### src/rtl/bus_arbiter_pkg.sv
// Shared types for the fetch/memory-stage bus arbiter.
package bus_arbiter_pkg;

  // Arbiter FSM state: idle, or which requester owns the external port.
  typedef enum logic [1:0] {
    IDLE  = 2'd0,
    FETCH = 2'd1,
    MEM   = 2'd2
  } state_e;

  // Grant decision produced by the priority logic.
  typedef enum logic [1:0] {
    SEL_NONE  = 2'd0,
    SEL_FETCH = 2'd1,
    SEL_MEM   = 2'd2
  } sel_e;

  // Bits needed to hold a starvation count of 0..limit (never less than 1).
  function automatic int unsigned count_width(input int unsigned limit);
    int unsigned w;
    w = $clog2(limit + 1);
    return (w < 1) ? 1 : w;
  endfunction

endpackage

### src/rtl/bus_arbiter_if.sv
// Request/response signals of the fetch port, the memory-stage port and the
// shared external memory port. The slave modport is the arbiter's view.
interface bus_arbiter_if #(
  parameter int unsigned ADDR_WIDTH = 32,
  parameter int unsigned DATA_WIDTH = 32
);
  localparam int unsigned STRB_WIDTH = DATA_WIDTH / 8;

  logic                  fetch_request;
  logic [ADDR_WIDTH-1:0] fetch_address;
  logic [DATA_WIDTH-1:0] fetch_data;
  logic                  fetch_ready;

  logic                  mem_request;
  logic                  mem_write;
  logic [STRB_WIDTH-1:0] mem_strobe;
  logic [ADDR_WIDTH-1:0] mem_address;
  logic [DATA_WIDTH-1:0] mem_write_data;
  logic [DATA_WIDTH-1:0] mem_read_data;
  logic                  mem_ready;

  logic                  ext_valid;
  logic                  ext_write;
  logic [STRB_WIDTH-1:0] ext_strobe;
  logic [ADDR_WIDTH-1:0] ext_address;
  logic [DATA_WIDTH-1:0] ext_write_data;
  logic [DATA_WIDTH-1:0] ext_read_data;
  logic                  ext_ready;

  modport slave (
    input  fetch_request, fetch_address,
    output fetch_data, fetch_ready,
    input  mem_request, mem_write, mem_strobe, mem_address, mem_write_data,
    output mem_read_data, mem_ready,
    output ext_valid, ext_write, ext_strobe, ext_address, ext_write_data,
    input  ext_read_data, ext_ready
  );

  modport master (
    output fetch_request, fetch_address,
    input  fetch_data, fetch_ready,
    output mem_request, mem_write, mem_strobe, mem_address, mem_write_data,
    input  mem_read_data, mem_ready,
    input  ext_valid, ext_write, ext_strobe, ext_address, ext_write_data,
    output ext_read_data, ext_ready
  );

endinterface

### src/rtl/bus_arbiter_priority.sv
// Combinational grant decision: memory stage first, unless fetch has waited
// through STARVE_LIMIT consecutive memory grants.
module bus_arbiter_priority
  import bus_arbiter_pkg::*;
#(
  parameter int unsigned STARVE_LIMIT = 4,
  parameter int unsigned COUNT_WIDTH  = 3
) (
  input  logic                   enable,
  input  logic                   fetch_request,
  input  logic                   mem_request,
  input  logic [COUNT_WIDTH-1:0] starve_count,
  output sel_e                   grant
);

  logic starved;

  assign starved = fetch_request && (starve_count == COUNT_WIDTH'(STARVE_LIMIT));

  // Pick the requester to own the next external transaction.
  always_comb begin
    grant = SEL_NONE;
    if (enable) begin
      if (mem_request && !starved) begin
        grant = SEL_MEM;
      end else if (fetch_request) begin
        grant = SEL_FETCH;
      end
    end
  end

endmodule

### src/rtl/bus_arbiter.sv
// Shares one external memory port between instruction fetch and the memory
// stage, one transaction at a time, and produces the stall levels for both.
module bus_arbiter
  import bus_arbiter_pkg::*;
#(
  parameter int unsigned ADDR_WIDTH   = 32,
  parameter int unsigned DATA_WIDTH   = 32,
  parameter int unsigned STARVE_LIMIT = 4
) (
  input logic          clk,
  input logic          reset,
  bus_arbiter_if.slave bus
);

  localparam int unsigned STRB_WIDTH  = DATA_WIDTH / 8;
  localparam int unsigned COUNT_WIDTH = count_width(STARVE_LIMIT);
  localparam logic [COUNT_WIDTH-1:0] LIMIT = COUNT_WIDTH'(STARVE_LIMIT);

  state_e                  state;
  sel_e                    grant;
  logic                    ext_valid;
  logic                    ext_write;
  logic [STRB_WIDTH-1:0]   ext_strobe;
  logic [ADDR_WIDTH-1:0]   ext_address;
  logic [DATA_WIDTH-1:0]   ext_write_data;
  logic [DATA_WIDTH-1:0]   fetch_data;
  logic [DATA_WIDTH-1:0]   mem_read_data;
  logic                    fetch_done;
  logic                    mem_done;
  logic [COUNT_WIDTH-1:0]  starve_count;
  logic                    arb_enable;
  logic                    fetch_current;

  // No new grant while a done flag is up, so the finishing requester's
  // pipeline stage advances before it can be granted again.
  assign arb_enable = (state == IDLE) && !fetch_done && !mem_done;

  // A fetch result is only delivered if fetch still wants the same address.
  assign fetch_current = bus.fetch_request && (ext_address == bus.fetch_address);

  bus_arbiter_priority #(
    .STARVE_LIMIT (STARVE_LIMIT),
    .COUNT_WIDTH  (COUNT_WIDTH)
  ) u_priority (
    .enable        (arb_enable),
    .fetch_request (bus.fetch_request),
    .mem_request   (bus.mem_request),
    .starve_count  (starve_count),
    .grant         (grant)
  );

  // FSM, external request registers, read-data capture and starvation count.
  always_ff @(posedge clk) begin
    if (reset) begin
      state          <= IDLE;
      ext_valid      <= 1'b0;
      ext_write      <= 1'b0;
      ext_strobe     <= '0;
      ext_address    <= '0;
      ext_write_data <= '0;
      fetch_data     <= '0;
      mem_read_data  <= '0;
      fetch_done     <= 1'b0;
      mem_done       <= 1'b0;
      starve_count   <= '0;
    end else begin
      fetch_done <= 1'b0;
      mem_done   <= 1'b0;
      if (!bus.fetch_request) begin
        starve_count <= '0;
      end
      case (state)
        IDLE: begin
          if (grant == SEL_MEM) begin
            state          <= MEM;
            ext_valid      <= 1'b1;
            ext_write      <= bus.mem_write;
            ext_strobe     <= bus.mem_strobe;
            ext_address    <= bus.mem_address;
            ext_write_data <= bus.mem_write_data;
            if (bus.fetch_request && (starve_count != LIMIT)) begin
              starve_count <= starve_count + 1'b1;
            end
          end else if (grant == SEL_FETCH) begin
            state          <= FETCH;
            ext_valid      <= 1'b1;
            ext_write      <= 1'b0;
            ext_strobe     <= '0;
            ext_address    <= bus.fetch_address;
            ext_write_data <= '0;
            starve_count   <= '0;
          end
        end
        FETCH: begin
          if (bus.ext_ready) begin
            state     <= IDLE;
            ext_valid <= 1'b0;
            // A redirected fetch drops the word; fetch is re-arbitrated from IDLE.
            if (fetch_current) begin
              fetch_data <= bus.ext_read_data;
              fetch_done <= 1'b1;
            end
          end
        end
        MEM: begin
          if (bus.ext_ready) begin
            state         <= IDLE;
            ext_valid     <= 1'b0;
            mem_read_data <= bus.ext_read_data;
            mem_done      <= 1'b1;
          end
        end
        default: begin
          state     <= IDLE;
          ext_valid <= 1'b0;
        end
      endcase
    end
  end

  assign bus.ext_valid      = ext_valid;
  assign bus.ext_write      = ext_write;
  assign bus.ext_strobe     = ext_strobe;
  assign bus.ext_address    = ext_address;
  assign bus.ext_write_data = ext_write_data;
  assign bus.fetch_data     = fetch_data;
  assign bus.mem_read_data  = mem_read_data;
  assign bus.fetch_ready    = !bus.fetch_request || fetch_done;
  assign bus.mem_ready      = !bus.mem_request || mem_done;

endmodule

### src/flat_wrapper.sv
// flat-port wrapper written by rule: the top's interface ports become plain ports
module bus_arbiter_flat import bus_arbiter_pkg::*;
#(
  parameter int unsigned ADDR_WIDTH   = 32,
  parameter int unsigned DATA_WIDTH   = 32,
  parameter int unsigned STARVE_LIMIT = 4
)
  (clk, reset, bus_fetch_request, bus_fetch_address, bus_fetch_data, bus_fetch_ready, bus_mem_request, bus_mem_write, bus_mem_strobe, bus_mem_address, bus_mem_write_data, bus_mem_read_data, bus_mem_ready, bus_ext_valid, bus_ext_write, bus_ext_strobe, bus_ext_address, bus_ext_write_data, bus_ext_read_data, bus_ext_ready);
  bus_arbiter_if #(.ADDR_WIDTH(ADDR_WIDTH), .DATA_WIDTH(DATA_WIDTH)) bus_i ();
  input logic clk;
  input logic reset;
  input wire logic [$bits(bus_i.fetch_request)-1:0] bus_fetch_request;
  input wire logic [$bits(bus_i.fetch_address)-1:0] bus_fetch_address;
  output wire logic [$bits(bus_i.fetch_data)-1:0] bus_fetch_data;
  output wire logic [$bits(bus_i.fetch_ready)-1:0] bus_fetch_ready;
  input wire logic [$bits(bus_i.mem_request)-1:0] bus_mem_request;
  input wire logic [$bits(bus_i.mem_write)-1:0] bus_mem_write;
  input wire logic [$bits(bus_i.mem_strobe)-1:0] bus_mem_strobe;
  input wire logic [$bits(bus_i.mem_address)-1:0] bus_mem_address;
  input wire logic [$bits(bus_i.mem_write_data)-1:0] bus_mem_write_data;
  output wire logic [$bits(bus_i.mem_read_data)-1:0] bus_mem_read_data;
  output wire logic [$bits(bus_i.mem_ready)-1:0] bus_mem_ready;
  output wire logic [$bits(bus_i.ext_valid)-1:0] bus_ext_valid;
  output wire logic [$bits(bus_i.ext_write)-1:0] bus_ext_write;
  output wire logic [$bits(bus_i.ext_strobe)-1:0] bus_ext_strobe;
  output wire logic [$bits(bus_i.ext_address)-1:0] bus_ext_address;
  output wire logic [$bits(bus_i.ext_write_data)-1:0] bus_ext_write_data;
  input wire logic [$bits(bus_i.ext_read_data)-1:0] bus_ext_read_data;
  input wire logic [$bits(bus_i.ext_ready)-1:0] bus_ext_ready;
  assign bus_i.fetch_request = bus_fetch_request;
  assign bus_i.fetch_address = bus_fetch_address;
  assign bus_fetch_data = bus_i.fetch_data;
  assign bus_fetch_ready = bus_i.fetch_ready;
  assign bus_i.mem_request = bus_mem_request;
  assign bus_i.mem_write = bus_mem_write;
  assign bus_i.mem_strobe = bus_mem_strobe;
  assign bus_i.mem_address = bus_mem_address;
  assign bus_i.mem_write_data = bus_mem_write_data;
  assign bus_mem_read_data = bus_i.mem_read_data;
  assign bus_mem_ready = bus_i.mem_ready;
  assign bus_ext_valid = bus_i.ext_valid;
  assign bus_ext_write = bus_i.ext_write;
  assign bus_ext_strobe = bus_i.ext_strobe;
  assign bus_ext_address = bus_i.ext_address;
  assign bus_ext_write_data = bus_i.ext_write_data;
  assign bus_i.ext_read_data = bus_ext_read_data;
  assign bus_i.ext_ready = bus_ext_ready;
  bus_arbiter #(.ADDR_WIDTH(ADDR_WIDTH), .DATA_WIDTH(DATA_WIDTH), .STARVE_LIMIT(STARVE_LIMIT)) u_core (.clk(clk), .reset(reset), .bus(bus_i));
endmodule
### config.mk
export PLATFORM = asap7
export DESIGN_NAME = bus_arbiter_flat
export DESIGN_NICKNAME = d
export VERILOG_FILES = /design/src/rtl/bus_arbiter_pkg.sv /design/src/rtl/bus_arbiter_if.sv /design/src/rtl/bus_arbiter_priority.sv /design/src/rtl/bus_arbiter.sv /design/src/flat_wrapper.sv
export SDC_FILE = /design/constraint.sdc
export NUM_CORES = 1
export LEC_CHECK = 0
export BUFFER_PORTS_ARGS = -buffer_cell BUFx2_ASAP7_75t_R
export CORE_ASPECT_RATIO = 0.5
export CORE_MARGIN = 1
export CORE_UTILIZATION = 35
export CORNER = WC
export CTS_CLUSTER_SIZE = 30
export DETAILED_ROUTE_END_ITERATION = 8
export GPL_TIMING_DRIVEN = 1
export SYNTH_ARGS = -nofsm -noshare
export SYNTH_HDL_FRONTEND = slang
export SYNTH_SLANG_ARGS = --single-unit
### constraint.sdc
# times in ps, capacitances in fF
create_clock -name clk -period 1155 [get_ports clk]
set_input_delay 115.5 -clock clk [delete_from_list [all_inputs] [get_ports clk]]
set_output_delay 115.5 -clock clk [all_outputs]
set_load 5 [all_outputs]
# After elaboration in Yosys (flattened, before gate mapping)
# Cells that the tools add are included.
[classes]
muxes = 26
addsub = 1
bitwise = 3
reduce_logical = 22
eq_ne = 9
[op_table]
columns = ["cell", "n"]
rows = [
  ["32-bit two-way mux", 4],
  ["32-bit == test", 1],
  ["3-bit two-way mux", 5],
  ["2-bit two-way mux", 5],
  ["1-bit two-way mux", 8],
  ["4-bit two-way mux", 2],
  ["1-bit logical AND", 6],
  ["3-bit inequality test (second input constant)", 2],
  ["2-bit AND reduction", 3],
  ["1-bit zero test", 5],
  ["2-bit by 1-bit == test with 1-bit output (second input constant)", 2],
  ["2-bit == test (second input constant)", 2],
  ["2-bit one-hot mux with 2 select lines", 1],
  ["2-bit OR reduction", 2],
  ["3-bit by 1-bit adder with 3-bit output (second input constant)", 1],
  ["3-bit == test (second input constant)", 1],
  ["1-bit inverter", 3],
  ["3-bit AND reduction", 1],
  ["3-bit OR reduction", 1],
  ["2-bit zero test", 1],
  ["1-bit logical OR", 2],
  ["2-bit by 1-bit inequality test with 1-bit output (second input constant)", 1],
  ["1-bit one-hot mux with 2 select lines", 1],
  ["2-bit nonzero test", 1],
]
[word_totals]
elab_cells = 72
in_bits = 138
register_bits = 141

# Longest topological paths before layout
# Gate-level depths: netlist of run 1.
[logic_depth]
depth_word = 10
ltp_mapped = 8
depth_no_buf = 5

# Modules after synthesis
# Synthesis of run 1 repeated with hierarchy kept, for this count alone.
[unflattened]
cells_unflattened = 938
area_unflattened_um2 = 111.624
[modules_own_cells]
columns = ["module", "cells_per_inst", "area_per_inst_um2", "seq_area_each_um2", "instances"]
rows = [
  ["bus_arbiter", 930, 110.910, 41.116, 1],
  ["bus_arbiter_priority", 8, 0.714, 0.000, 1],
]

# Worst setup path before layout of run 1
# No wires, ideal clock.
[synth_timing]
path_type = "in2reg"
start = "input bus_fetch_address[12]"
end = "register u_core.fetch_data[0], in the netlist u_core.bus.fetch_data[0]"
required_ps = 1145.8
n_path_buf = 1
slack_ps = 709.5
stages = 6
t_arrival_ps = 436.3
cell_sequence = "XNOR2x2 -> OR4x1 -> OR3x1 -> OR4x2 -> BUFx6f -> AO21x2"
[synth_between]
elab_chain_len = 3
[synth_rtl]
columns = ["element", "line", "rtl"]
rows = [
  ["from (decl)", "flat_wrapper.sv:13", "input wire logic [$bits(bus_i.fetch_address)-1:0] bus_fetch_address;"],
  ["32-bit == test", "bus_arbiter.sv:39", "assign fetch_current = bus.fetch_request && (ext_address == bus.fetch_address);"],
  ["1-bit logical AND", "bus_arbiter.sv:39", ""],
  ["3-bit AND reduction (no line)", "-", ""],
  ["to (signal assigned)", "bus_arbiter.sv:100", "fetch_data <= bus.ext_read_data;"],
  ["to (decl)", "bus_arbiter.sv:26", "logic [DATA_WIDTH-1:0] fetch_data;"],
]
# Every way passes these cells.
# A chain may end at the register's enable or synchronous reset.

# Final worst setup path of run 1
[layout_timing]
start = "register u_core.starve_count[0]"
end = "register u_core.starve_count[0]"
[layout_between]
elab_chain_len = 10
elab_cells_between_ends = 16
cone_classes = "add/sub: 1; eq/ne: 4; mux: 7; reduce/logical: 4"
[layout_rtl]
columns = ["element", "line", "rtl"]
rows = [
  ["from (decl)", "bus_arbiter.sv:30", "logic [COUNT_WIDTH-1:0] starve_count;"],
  ["from (signal assigned)", "bus_arbiter.sv:82", "starve_count <= starve_count + 1'b1;"],
  ["3-bit == test", "bus_arbiter_priority.sv:18", "assign starved = fetch_request && (starve_count == COUNT_WIDTH'(STARVE_LIMIT));"],
  ["1-bit logical AND", "bus_arbiter_priority.sv:18", ""],
  ["1-bit zero test", "bus_arbiter_priority.sv:24", "if (mem_request && !starved) begin"],
  ["1-bit logical AND", "bus_arbiter_priority.sv:24", ""],
  ["2-bit two-way mux", "bus_arbiter_priority.sv:24", ""],
  ["2-bit two-way mux", "bus_arbiter_priority.sv:23", "if (enable) begin"],
  ["2-bit by 1-bit == test with 1-bit output", "bus_arbiter.sv:84", "end else if (grant == SEL_FETCH) begin"],
  ["3-bit two-way mux", "bus_arbiter.sv:84", ""],
  ["3-bit two-way mux", "bus_arbiter.sv:74", "if (grant == SEL_MEM) begin"],
  ["3-bit two-way mux *", "bus_arbiter.sv:72", "case (state)"],
]
# Every way passes the cells marked *; elsewhere a longest branch is shown, timed or not.

==> results.json, run 1 <==
{
  "outcome": "completed",
  "cts_sinks": 141,
  "syn_area_sq_um": 111,
  "track_usage_pct": 8.45,
  "max_stage_delay_ps": 141,
  "area_growth_pct": 18.3,
  "die_y_um": 14.6,
  "critPathCaptureType": "flip-flop",
  "cp_common_cell": "OA211x2",
  "powerDensity_nw_per_um2": 2960,
  "dieArea_sq_um": 398,
  "dr.pass1.iters": 4,
  "finalHoldViolCount": 0,
  "arrival_ps": 677,
  "coreArea_sq_um": 313,
  "first_global_vias": 8310,
  "cp_slowest_cell": "NOR2x2",
  "rsz0062_at_grt": "no",
  "drcViolationCount": 0,
  "totalWireLength_um": 2820,
  "worstReg2RegStart": "u_core.starve_count[0]",
  "grt_max_degree": 76,
  "row_count": 46,
  "timing.fmax_mhz": 1750,
  "fp.dieW_um": 27.2,
  "crit_end": "u_core.starve_count[0]",
  "cts_tree": "done",
  "slew_violations": 0,
  "avgRoutedWirePerCell_um": 2.35,
  "clock_latency_ps": 114,
  "max_slew_margin_pct": 18.3,
  "ys_types": 32,
  "htreeDepth": 4,
  "path_class": "flip-flop to flip-flop",
  "cts_buffer_depth": 2,
  "hold_buffers": 0,
  "power.leakage_uw": 1.70,
  "hold_class": "primary input to flip-flop",
  "fillers": 1590,
  "reg2reg_to": "u_core.starve_count[0]",
  "critPathMaxFanout": 36,
  "layout_commonest_cell": "BUFx2",
  "worst_slew_pin_slew_ps": 261,
  "final.period_utilization_pct": 49.4,
  "postLayoutCoreUtil_pct": 42.1,
  "yosysWarnings": 1,
  "worstSetupStartpoint": "u_core.starve_count[0]",
  "syn_nets": 1072,
  "num-nets-final": 1208,
  "drtIter0Drc": 193,
  "reg2reg_depth": 5,
  "register_area_sq_um": 41.1,
  "vdd_drop_max_uv": 1110,
  "reg2reg_slack_ps": 585,
  "io_buffers": 273,
  "grt_overflow": 0,
  "antenna_left": 0,
  "cts-resized-gates": 0,
  "clockRootBuffer": "BUFx8",
  "path_clk_slew_ps": 20,
  "ios": 274,
  "fin_crit_ps": 570,
  "via_per_inst": 7.13,
  "avgSynthCellArea_sq_um": 0.119,
  "vias": 8547,
  "setup_viol_count_final": 0,
  "cts_buffers": 17,
  "synth-seq-area-share_pct": 36.9,
  "crit_chain": "AND2x2 -> AO31x2 -> NOR2x2 -> OA211x2 -> OA211x2",
  "clock_skew_ps": 9.44,
  "dpl.hpwl_um": 2100,
  "cap_viol_max_count": 0,
  "start_kind": "flip-flop",
  "initial_core_util_pct": 35.6,
  "grt_pass1_wl_um": 4230,
  "ys_seq_elements": 141,
  "drive_gt1_share_pct": 50.0,
  "netlist_instances": 934,
  "most-common-layout-cells": "280 x BUFx2, 144 x INVx1, 141 x DFFHQNx1",
  "critPathRequiredTime_ps": 1262,
  "gp_congestion": 0.585,
  "multi_input_area_sq_um": 51.5,
  "n_antenna_cell": 0,
  "finalSetupTns_ps": 0,
  "min-delay-start": "bus_mem_write",
  "cts_setup_buffers": 0
}
[where the power goes]
group | internal, uW | switching [uW]
sequential | 128 | 9.02
combinational | 37.5 | 45.7
clock | 110 | 57.7
total | 275 | 112
[cell type report]
cell class	instances	share of cell area, %
clock buffers	22	5.45
multi-input cells	482	39.1
repair buffers	283	15.7
inverters	145	4.84
well taps	116	2.57
flip-flops and latches	141	31.2
clock inverters	10	1.07
[cells in the mapped netlist]
cell type	n	area [sq um]
BUFx2	162	11.8
INVx1	145	6.34
DFFHQNx1	141	41.1
OA211x2	105	12.2
NAND2x1	104	9.10
NOR2x1	51	4.46
AND2x2	45	3.94
AND5x1	33	3.85
OA22x2	32	4.67
AO21x2	30	3.06
OR4x1	15	1.53
XNOR2x1	10	1.75
OR3x1	9	0.787
AO21x1	8	0.700
AO22x1	6	0.787
XNOR2x2	6	0.962
OR5x1	5	0.583
NOR3x1	4	0.642
OAI22x1	4	0.583
BUFx6f	3	0.437
OA21x2	3	0.306
AND3x1	2	0.175
AO221x1	2	0.292
AND4x1	1	0.102
AO31x2	1	0.233
AO32x1	1	0.117
AOI21x1	1	0.117
BUFx3	1	0.0875
MAJx2	1	0.131
NOR2x2	1	0.146
OAI21x1	1	0.117
OR4x2	1	0.117
[per-stage QoR]
step	cells	instance area (sq um)	hold WS (ps)	power (uW)	setup slack, ps
floorplan	934	111	106	210	709
global placement	1167	123	114	224	524
detailed placement	1167	123	112	225	520
CTS	1199	132	46.6	391	584
global route	1199	132	45.2	399	563
finish	1199	132	50.4	390	585
[critical path: cells and delay by family (launching register included)]
kind,cells,cell delay [ps]
AOI/OAI and AO/OA,3,270
and+or+nand+nor,2,185
DFF,1,105
[per-layer routing]
layer | global-route usage [%] | share of wire, % | routed length (um) | vias up
M5 | 5.27 | 9.7 | 275 | 0
M1 | - | - | - | 3269
M4 | 2.61 | 7.2 | 204 | 288
M7 | 0 | 0 | 0 | -
M3 | 16.8 | 48 | 1350 | 554
M6 | 0 | 0 | 0 | 0
M2 | 16.7 | 35 | 992 | 4436
[sequential cells by signal, indices dropped and copies added (netlist names)]
signal / cells
u_core.starve_count: 3
u_core.fetch_done: 1
u_core.bus.mem_read_data: 32
u_core.bus.ext_write_data: 32
u_core.bus.ext_valid: 1
u_core.mem_done: 1
u_core.state: 2
u_core.bus.ext_address: 32
u_core.bus.ext_write: 1
u_core.bus.ext_strobe: 4
u_core.bus.fetch_data: 32
[worst min path at each step]
stage                                    end  slack [ps]  depth (start not counted)
2_1_floorplan      u_core.bus.fetch_data[10]         106                          2
3_3_place_gp        u_core.bus.fetch_data[3]         114                          2
3_5_place_dp       u_core.bus.fetch_data[10]         112                          2
4_1_cts                 u_core.bus.ext_write          47                          2
5_1_grt        u_core.bus.ext_write_data[19]          45                          2
6_report                u_core.bus.ext_write          50                          2
[cell families after synthesis]
| group | Yosys count | share of synthesized area, % |
|---|---|---|
| AO/OA/AOI/OAI | 194 | 20.9 |
| XOR/XNOR | 16 | 2.44 |
| adder cells (fa/ha/maj) | 1 | 0.118 |
| buffers and inverters | 311 | 16.8 |
| flip-flops | 141 | 36.9 |
| AND/OR/NAND/NOR | 271 | 22.8 |
Note: power is estimated with default switching activity, not from simulation.
==> run 2: changes to the inputs <==
==> constraint.sdc (replaced) <==
# times in ps, capacitances in fF
create_clock -name clk -period 560 [get_ports clk]
set_input_delay 56 -clock clk [delete_from_list [all_inputs] [get_ports clk]]
set_output_delay 56 -clock clk [all_outputs]
set_load 5 [all_outputs]
==> run 2 against run 1 <==
- first-iteration DRC count up 4.7%
- sequential power up 110%
- maximum frequency up 11%
- combinational power up 110%
- worst setup slack worse by 540 ps
- non-clock buffer count up 76
- power up 110%
- sequential cell count unchanged
- routed wire length up 1.1%
- global-route usage up 0.18 points
- critical path type unchanged
- critical endpoint is now u_core.bus.fetch_data[12]
- largest power group unchanged
- highest routed layer unchanged
==> results.json, run 2 (synthesis gave the netlist of run 1 again) <==
{
  "outcome": "completed",
  "gp_congestion": 0.603,
  "cap_viol_max_count": 0,
  "max_slew_margin_pct": 29.4,
  "cts_setup_buffers": 0,
  "grt_pass1_wl_um": 4320,
  "powerDensity_nw_per_um2": 5890,
  "reg2reg_depth": 5,
  "avgRoutedWirePerCell_um": 2.24,
  "die_y_um": 14.6,
  "drcViolationCount": 0,
  "crit_chain": "AND2x2 -> OR5x1 -> OR3x1 -> OR4x2 -> AO21x2",
  "worstSetupStartpoint": "u_core.bus.ext_address[0]",
  "timing.fmax_mhz": 1950,
  "crit_family": "simple AND/OR/NAND/NOR gates",
  "fin_crit_ps": 512,
  "track_usage_pct": 8.63,
  "path_class": "flip-flop to flip-flop",
  "arrival_ps": 612,
  "vias": 8818,
  "setup_viol_count_final": 0,
  "ios": 274,
  "first_global_vias": 8553,
  "grt.busiest_layer": "M3",
  "crit_buf_inv": 0,
  "crit_end": "u_core.bus.fetch_data[12]",
  "io_buffers": 273,
  "finalHoldViolCount": 0,
  "path_clk_slew_ps": 20,
  "cts_sinks": 141,
  "row_count": 46,
  "fp.dieW_um": 27.2,
  "power.leakage_uw": 1.78,
  "layout_commonest_cell": "BUFx2",
  "final.period_utilization_pct": 91.4,
  "totalWireLength_um": 2850,
  "cts_buffers": 17,
  "cts_buffer_depth": 2,
  "coreArea_sq_um": 313,
  "slew_violations": 0,
  "max_stage_delay_ps": 135,
  "antenna_left": 0,
  "postLayoutCellArea_sq_um": 137,
  "dpl.hpwl_um": 2110,
  "finalSetupTns_ps": 0,
  "hold_class": "primary input to flip-flop",
  "place_inst": 1174,
  "drtIter0Drc": 202,
  "m2_usage_pct": 17.1,
  "reg2reg_to": "u_core.bus.fetch_data[12]",
  "drive_gt1_share_pct": 53.2,
  "htreeDepth": 4,
  "clock_skew_ps": 10.2,
  "most-common-layout-cells": "350 x BUFx2, 144 x INVx1, 141 x DFFHQNx1",
  "worst_slew_pin_slew_ps": 226,
  "dieArea_sq_um": 398,
  "grt_max_degree": 68,
  "critPathCaptureType": "flip-flop",
  "final_cells": 1275,
  "min-delay-start": "bus_mem_write_data[19]",
  "m4_usage_pct": 2.79,
  "start_kind": "flip-flop",
  "critPathMaxFanout": 32,
  "initial_core_util_pct": 35.6,
  "place_area_sq_um": 124,
  "cts_tree": "done",
  "reg2reg_slack_ps": 48,
  "area_growth_pct": 23.3,
  "worstReg2RegStart": "u_core.bus.ext_address[0]",
  "dr.pass1.iters": 4,
  "critPathRequiredTime_ps": 661,
  "clock_latency_ps": 115,
  "cts-resized-gates": 0,
  "finalPower_uw": 808,
  "clockRootBuffer": "BUFx8",
  "via_per_inst": 6.92,
  "n_antenna_cell": 0,
  "vdd_drop_max_uv": 2390,
  "grt_overflow": 0,
  "use_m3_pct": 17.8,
  "finalHoldWorstSlack_ps": 18.4,
  "rsz0062_at_grt": "no",
  "cp_slowest_cell": "OR4x2",
  "num-nets-final": 1284,
  "holdPathStages": 3,
  "timing.critical_path.depth": 5
}
run 2: cell count changes in the layout (fill, tap and decap cells not counted):
cell and change:
BUFx6f +2, INVx5 -1, INVx6 -1, CKINVDCx5p33 -1, BUFx10 +1, BUFx2 +70, BUFx3 +6
run 2: layout make-up:
cell class	count	area [sq um]
fill	1559	175
multi-input combinational	482	51.5
sequential	141	41.1
timing repair buffer	359	26.5
clock buffer	25	7.52
inverter	145	6.37
tap	116	3.38
clock inverter	7	0.875
run 2: power by group:
| part | switching (uW) | internal [uW] | total [uW] |
|---|---|---|---|
| Combinational | 97.4 | 82.2 | 181 |
| Sequential | 17.6 | 264 | 282 |
| Clock | 113 | 232 | 346 |
run 2: how the worst min path moves through the flow:
stage                                    endpoint  slack, ps
finish              u_core.bus.ext_write_data[19]         18
floorplan               u_core.bus.fetch_data[10]        106
detailed placement   u_core.bus.ext_write_data[6]        112
CTS                 u_core.bus.ext_write_data[21]         14
global placement             u_core.bus.ext_write        112
global route        u_core.bus.ext_write_data[17]         12
run 2: per-stage QoR:
step | utilization [%] | setup slack, ps
6_report | 43.9 | 48.2
5_1_grt | 43.9 | 37.7
4_1_cts | 43.9 | 52.9
2_1_floorplan | - | 123
3_5_place_dp | 39.6 | 61.9
3_3_place_gp | 39.6 | 65.8
run 2: routing by layer:
metal  up-vias  routed length (um)
M4         262                 210
M7           -                   0
M3         565                1400
M2        4565                1010
M5           0                 235
M6           0                   0
M1        3426                   -
run 2: worst min-delay path: cells and delay by family:
family / cells / cell delay (ps)
buffers and inverters: 2 / 49
AO/OA/AOI/OAI: 1 / 46
run 2: what timing repair did:
| item | in CTS | in global routing |
|---|---|---|
| hold buffers | 69 | 0 |
| endpoints found under the hold margin | 69 | 0 |
| setup endpoints to repair | 0 | 0 |
==> run 3: changes to the inputs <==
--- a/config.mk
+++ b/config.mk
@@ -5,6 +5,7 @@
 export SDC_FILE = /design/constraint.sdc
 export NUM_CORES = 1
 export LEC_CHECK = 0
+export ABC_AREA = 1
 export BUFFER_PORTS_ARGS = -buffer_cell BUFx2_ASAP7_75t_R
 export CORE_ASPECT_RATIO = 0.5
 export CORE_MARGIN = 1
==> run 3 against run 2 <==
- worst setup slack improved by 42 ps
- register-to-register slack better by 42 ps
- global-route usage up 0.10 points
- sequential power decreased by 6%
- via count rose by 2.3%
- sequential share of layout area is 0.81 points lower
- die area up 1.6%
- clock skew fell by 1.7 ps
- critical endpoint is now u_core.bus.ext_address[11]
==> results.json, run 3 <==
{
  "outcome": "completed",
  "ys_types": 34,
  "synth_flop_cell": "DFFHQNx1",
  "powerDensity_nw_per_um2": 5270,
  "slew_violations": 0,
  "clock_skew_ps": 8.48,
  "fin_crit_ps": 470,
  "rsz0062_at_grt": "no",
  "drive_gt1_share_pct": 43.8,
  "netlist_instances": 972,
  "critPathMaxFanout": 18,
  "finalSetupTns_ps": 0,
  "wl_m4_um": 195,
  "hold_class": "primary input to flip-flop",
  "vdd_drop_max_uv": 2310,
  "synth_commonest_cells": "202 x INVx1, 141 x DFFHQNx1, 83 x AND2x2, 74 x BUFx2, 72 x NAND2x1",
  "htreeDepth": 4,
  "max_stage_delay_ps": 117,
  "grt_max_degree": 52,
  "grt_pass1_wl_um": 4450,
  "most-common-layout-cells": "328 x BUFx2, 199 x INVx1, 140 x DFFHQNx1",
  "num-nets-final": 1372,
  "vias": 9025,
  "grt_overflow": 0,
  "layout_commonest_cell": "BUFx2",
  "place_ws_ps": 100,
  "postLayoutSetupSlackWorst_ps": 89.9,
  "syn_nets": 1110,
  "fp.dieW_um": 27.4,
  "cp_slowest_cell": "DFFHQNx2",
  "avgSynthCellArea_sq_um": 0.117,
  "ys_seq_elements": 141,
  "dr.pass1.iters": 4,
  "row_count": 46,
  "cts_tree": "done",
  "whs_endpoint": "u_core.bus.ext_address[3]",
  "antenna_left": 0,
  "cts_setup_buffers": 0,
  "initial_core_util_pct": 35.9,
  "track_usage_pct": 8.73,
  "wl_m3_um": 1440,
  "yosysWarnings": 1,
  "crit_buf_inv": 3,
  "ios": 274,
  "start_kind": "flip-flop",
  "gp_congestion": 0.605,
  "place_inst": 1283,
  "path_class": "flip-flop to flip-flop",
  "final.period_utilization_pct": 84.0,
  "die_y_um": 14.7,
  "cts-resized-gates": 0,
  "avgRoutedWirePerCell_um": 2.13,
  "holdPathStages": 4,
  "crit_chain": "NAND2x1 -> INVx2 -> NAND3x2 -> NOR2x1 -> AND2x2 -> INVx2 -> BUFx6f -> AO21x1 -> AOI21x1",
  "clock_latency_ps": 113,
  "timing.critical_path.depth": 9,
  "syn_area_sq_um": 113,
  "reg2reg_slack_ps": 90,
  "worst_slew_pin_slew_ps": 222,
  "io_buffers": 273,
  "cts_buffers": 17,
  "worstReg2RegStart": "u_core.state[1]",
  "totalWireLength_um": 2900,
  "synth_top_area_share_pct": 36.3,
  "reg2reg_to": "u_core.bus.ext_address[11]",
  "synth_area_leader_cell": "DFFHQNx1",
  "critPathCaptureType": "flip-flop",
  "setup_viol_count_final": 0,
  "async_flop_share_pct": 0,
  "cts_buffer_depth": 2,
  "clockRootBuffer": "BUFx8",
  "n_antenna_cell": 0,
  "finalHoldViolCount": 0,
  "fillers": 1661,
  "cap_viol_max_count": 0,
  "crit_family": "simple AND/OR/NAND/NOR gates",
  "drcViolationCount": 0,
  "timing.fmax_mhz": 2130,
  "coreArea_sq_um": 315,
  "dpl.hpwl_um": 2210,
  "synth_top_cells_by_area": "DFFHQNx1 36%, INVx1 7.8%, AND2x2 6.4%",
  "wl_m2_um": 1030,
  "min-delay-start": "bus_fetch_address[3]",
  "hold_buffers": 45,
  "final_cells": 1362,
  "area_growth_pct": 24.6,
  "arrival_ps": 566,
  "first_global_vias": 8814,
  "yosysMostFrequentCell": "INVx1",
  "via_per_inst": 6.63,
  "cp_common_cell": "INVx2",
  "path_clk_slew_ps": 19,
  "reg2reg_depth": 9,
  "synth-seq-area-share_pct": 36.3,
  "power.leakage_uw": 1.82,
  "critPathRequiredTime_ps": 655,
  "drtIter0Drc": 165,
  "cts_sinks": 141,
  "dieArea_sq_um": 404,
  "max_slew_margin_pct": 30.5
}
-- run 3: kinds of logic (layout without fill, tap and decap cells) --
logic type                after synthesis  in the layout  synth area share, %
and+or+nand+nor                       290            290                 25.2
xor gates and xnor gates               13             13                 1.84
DFF                                   141            141                 36.3
buffers and inverters                 304            578                 15.2
AOI/OAI and AO/OA                     224            224                 21.5
-- run 3: area by class of cell --
| class | instances | area (sq um) | area share, % |
|---|---|---|---|
| clock buffer | 21 | 6.23 | 4.41 |
| clock inverter | 10 | 1.14 | 0.806 |
| inverter | 212 | 9.58 | 6.79 |
| multi-input combinational | 527 | 55.0 | 38.9 |
| sequential | 141 | 41.1 | 29.1 |
| tap | 116 | 3.38 | 2.40 |
| timing repair buffer | 335 | 24.7 | 17.5 |
-- run 3: worst min-delay path, delay by kind of cell --
family                 cells  cell delay [ps]
buffers and inverters      2               40
AOI/OAI and AO/OA          2               40
-- run 3: layer usage --
metal,up-vias,global-route usage (%),part of all wire (%)
M7,-,0,0
M6,0,0,0
M5,0,4.23,8.4
M4,271,2.89,6.7
M3,530,18.6,49
M2,4638,16.8,35
M1,3586,-,-
-- run 3: worst max-delay path by stage --
stage	slack [ps]	start	end
4_1_cts	94	u_core.state[1]	u_core.bus.ext_address[11]
3_5_place_dp	100	u_core.state[1]	u_core.bus.ext_write_data[27]
5_1_grt	74	u_core.state[1]	u_core.bus.ext_address[9]
6_report	90	u_core.state[1]	u_core.bus.ext_address[11]
2_1_floorplan	146	u_core.state[1]	u_core.bus.fetch_data[9]
3_3_place_gp	104	u_core.state[1]	u_core.bus.fetch_data[15]
-- run 3: power breakdown --
| group | internal [uW] | switching, uW | leakage [uW] | total [uW] |
|---|---|---|---|---|
| combinational | 71.0 | 98.5 | 1.29 | 171 |
| sequential | 257 | 8.54 | 0.372 | 266 |
| clock | 194 | 113 | 0.151 | 307 |
-- run 3: metrics by stage --
step	instance area [sq um]	total power [uW]	hold WS (ps)	util, %
floorplan	113	401	59.9	-
global placement	130	438	97.0	41.3
detailed placement	130	439	97.2	41.3
CTS	141	749	0.107	44.7
global route	141	764	0.209	44.8
finish	141	744	3.80	44.8
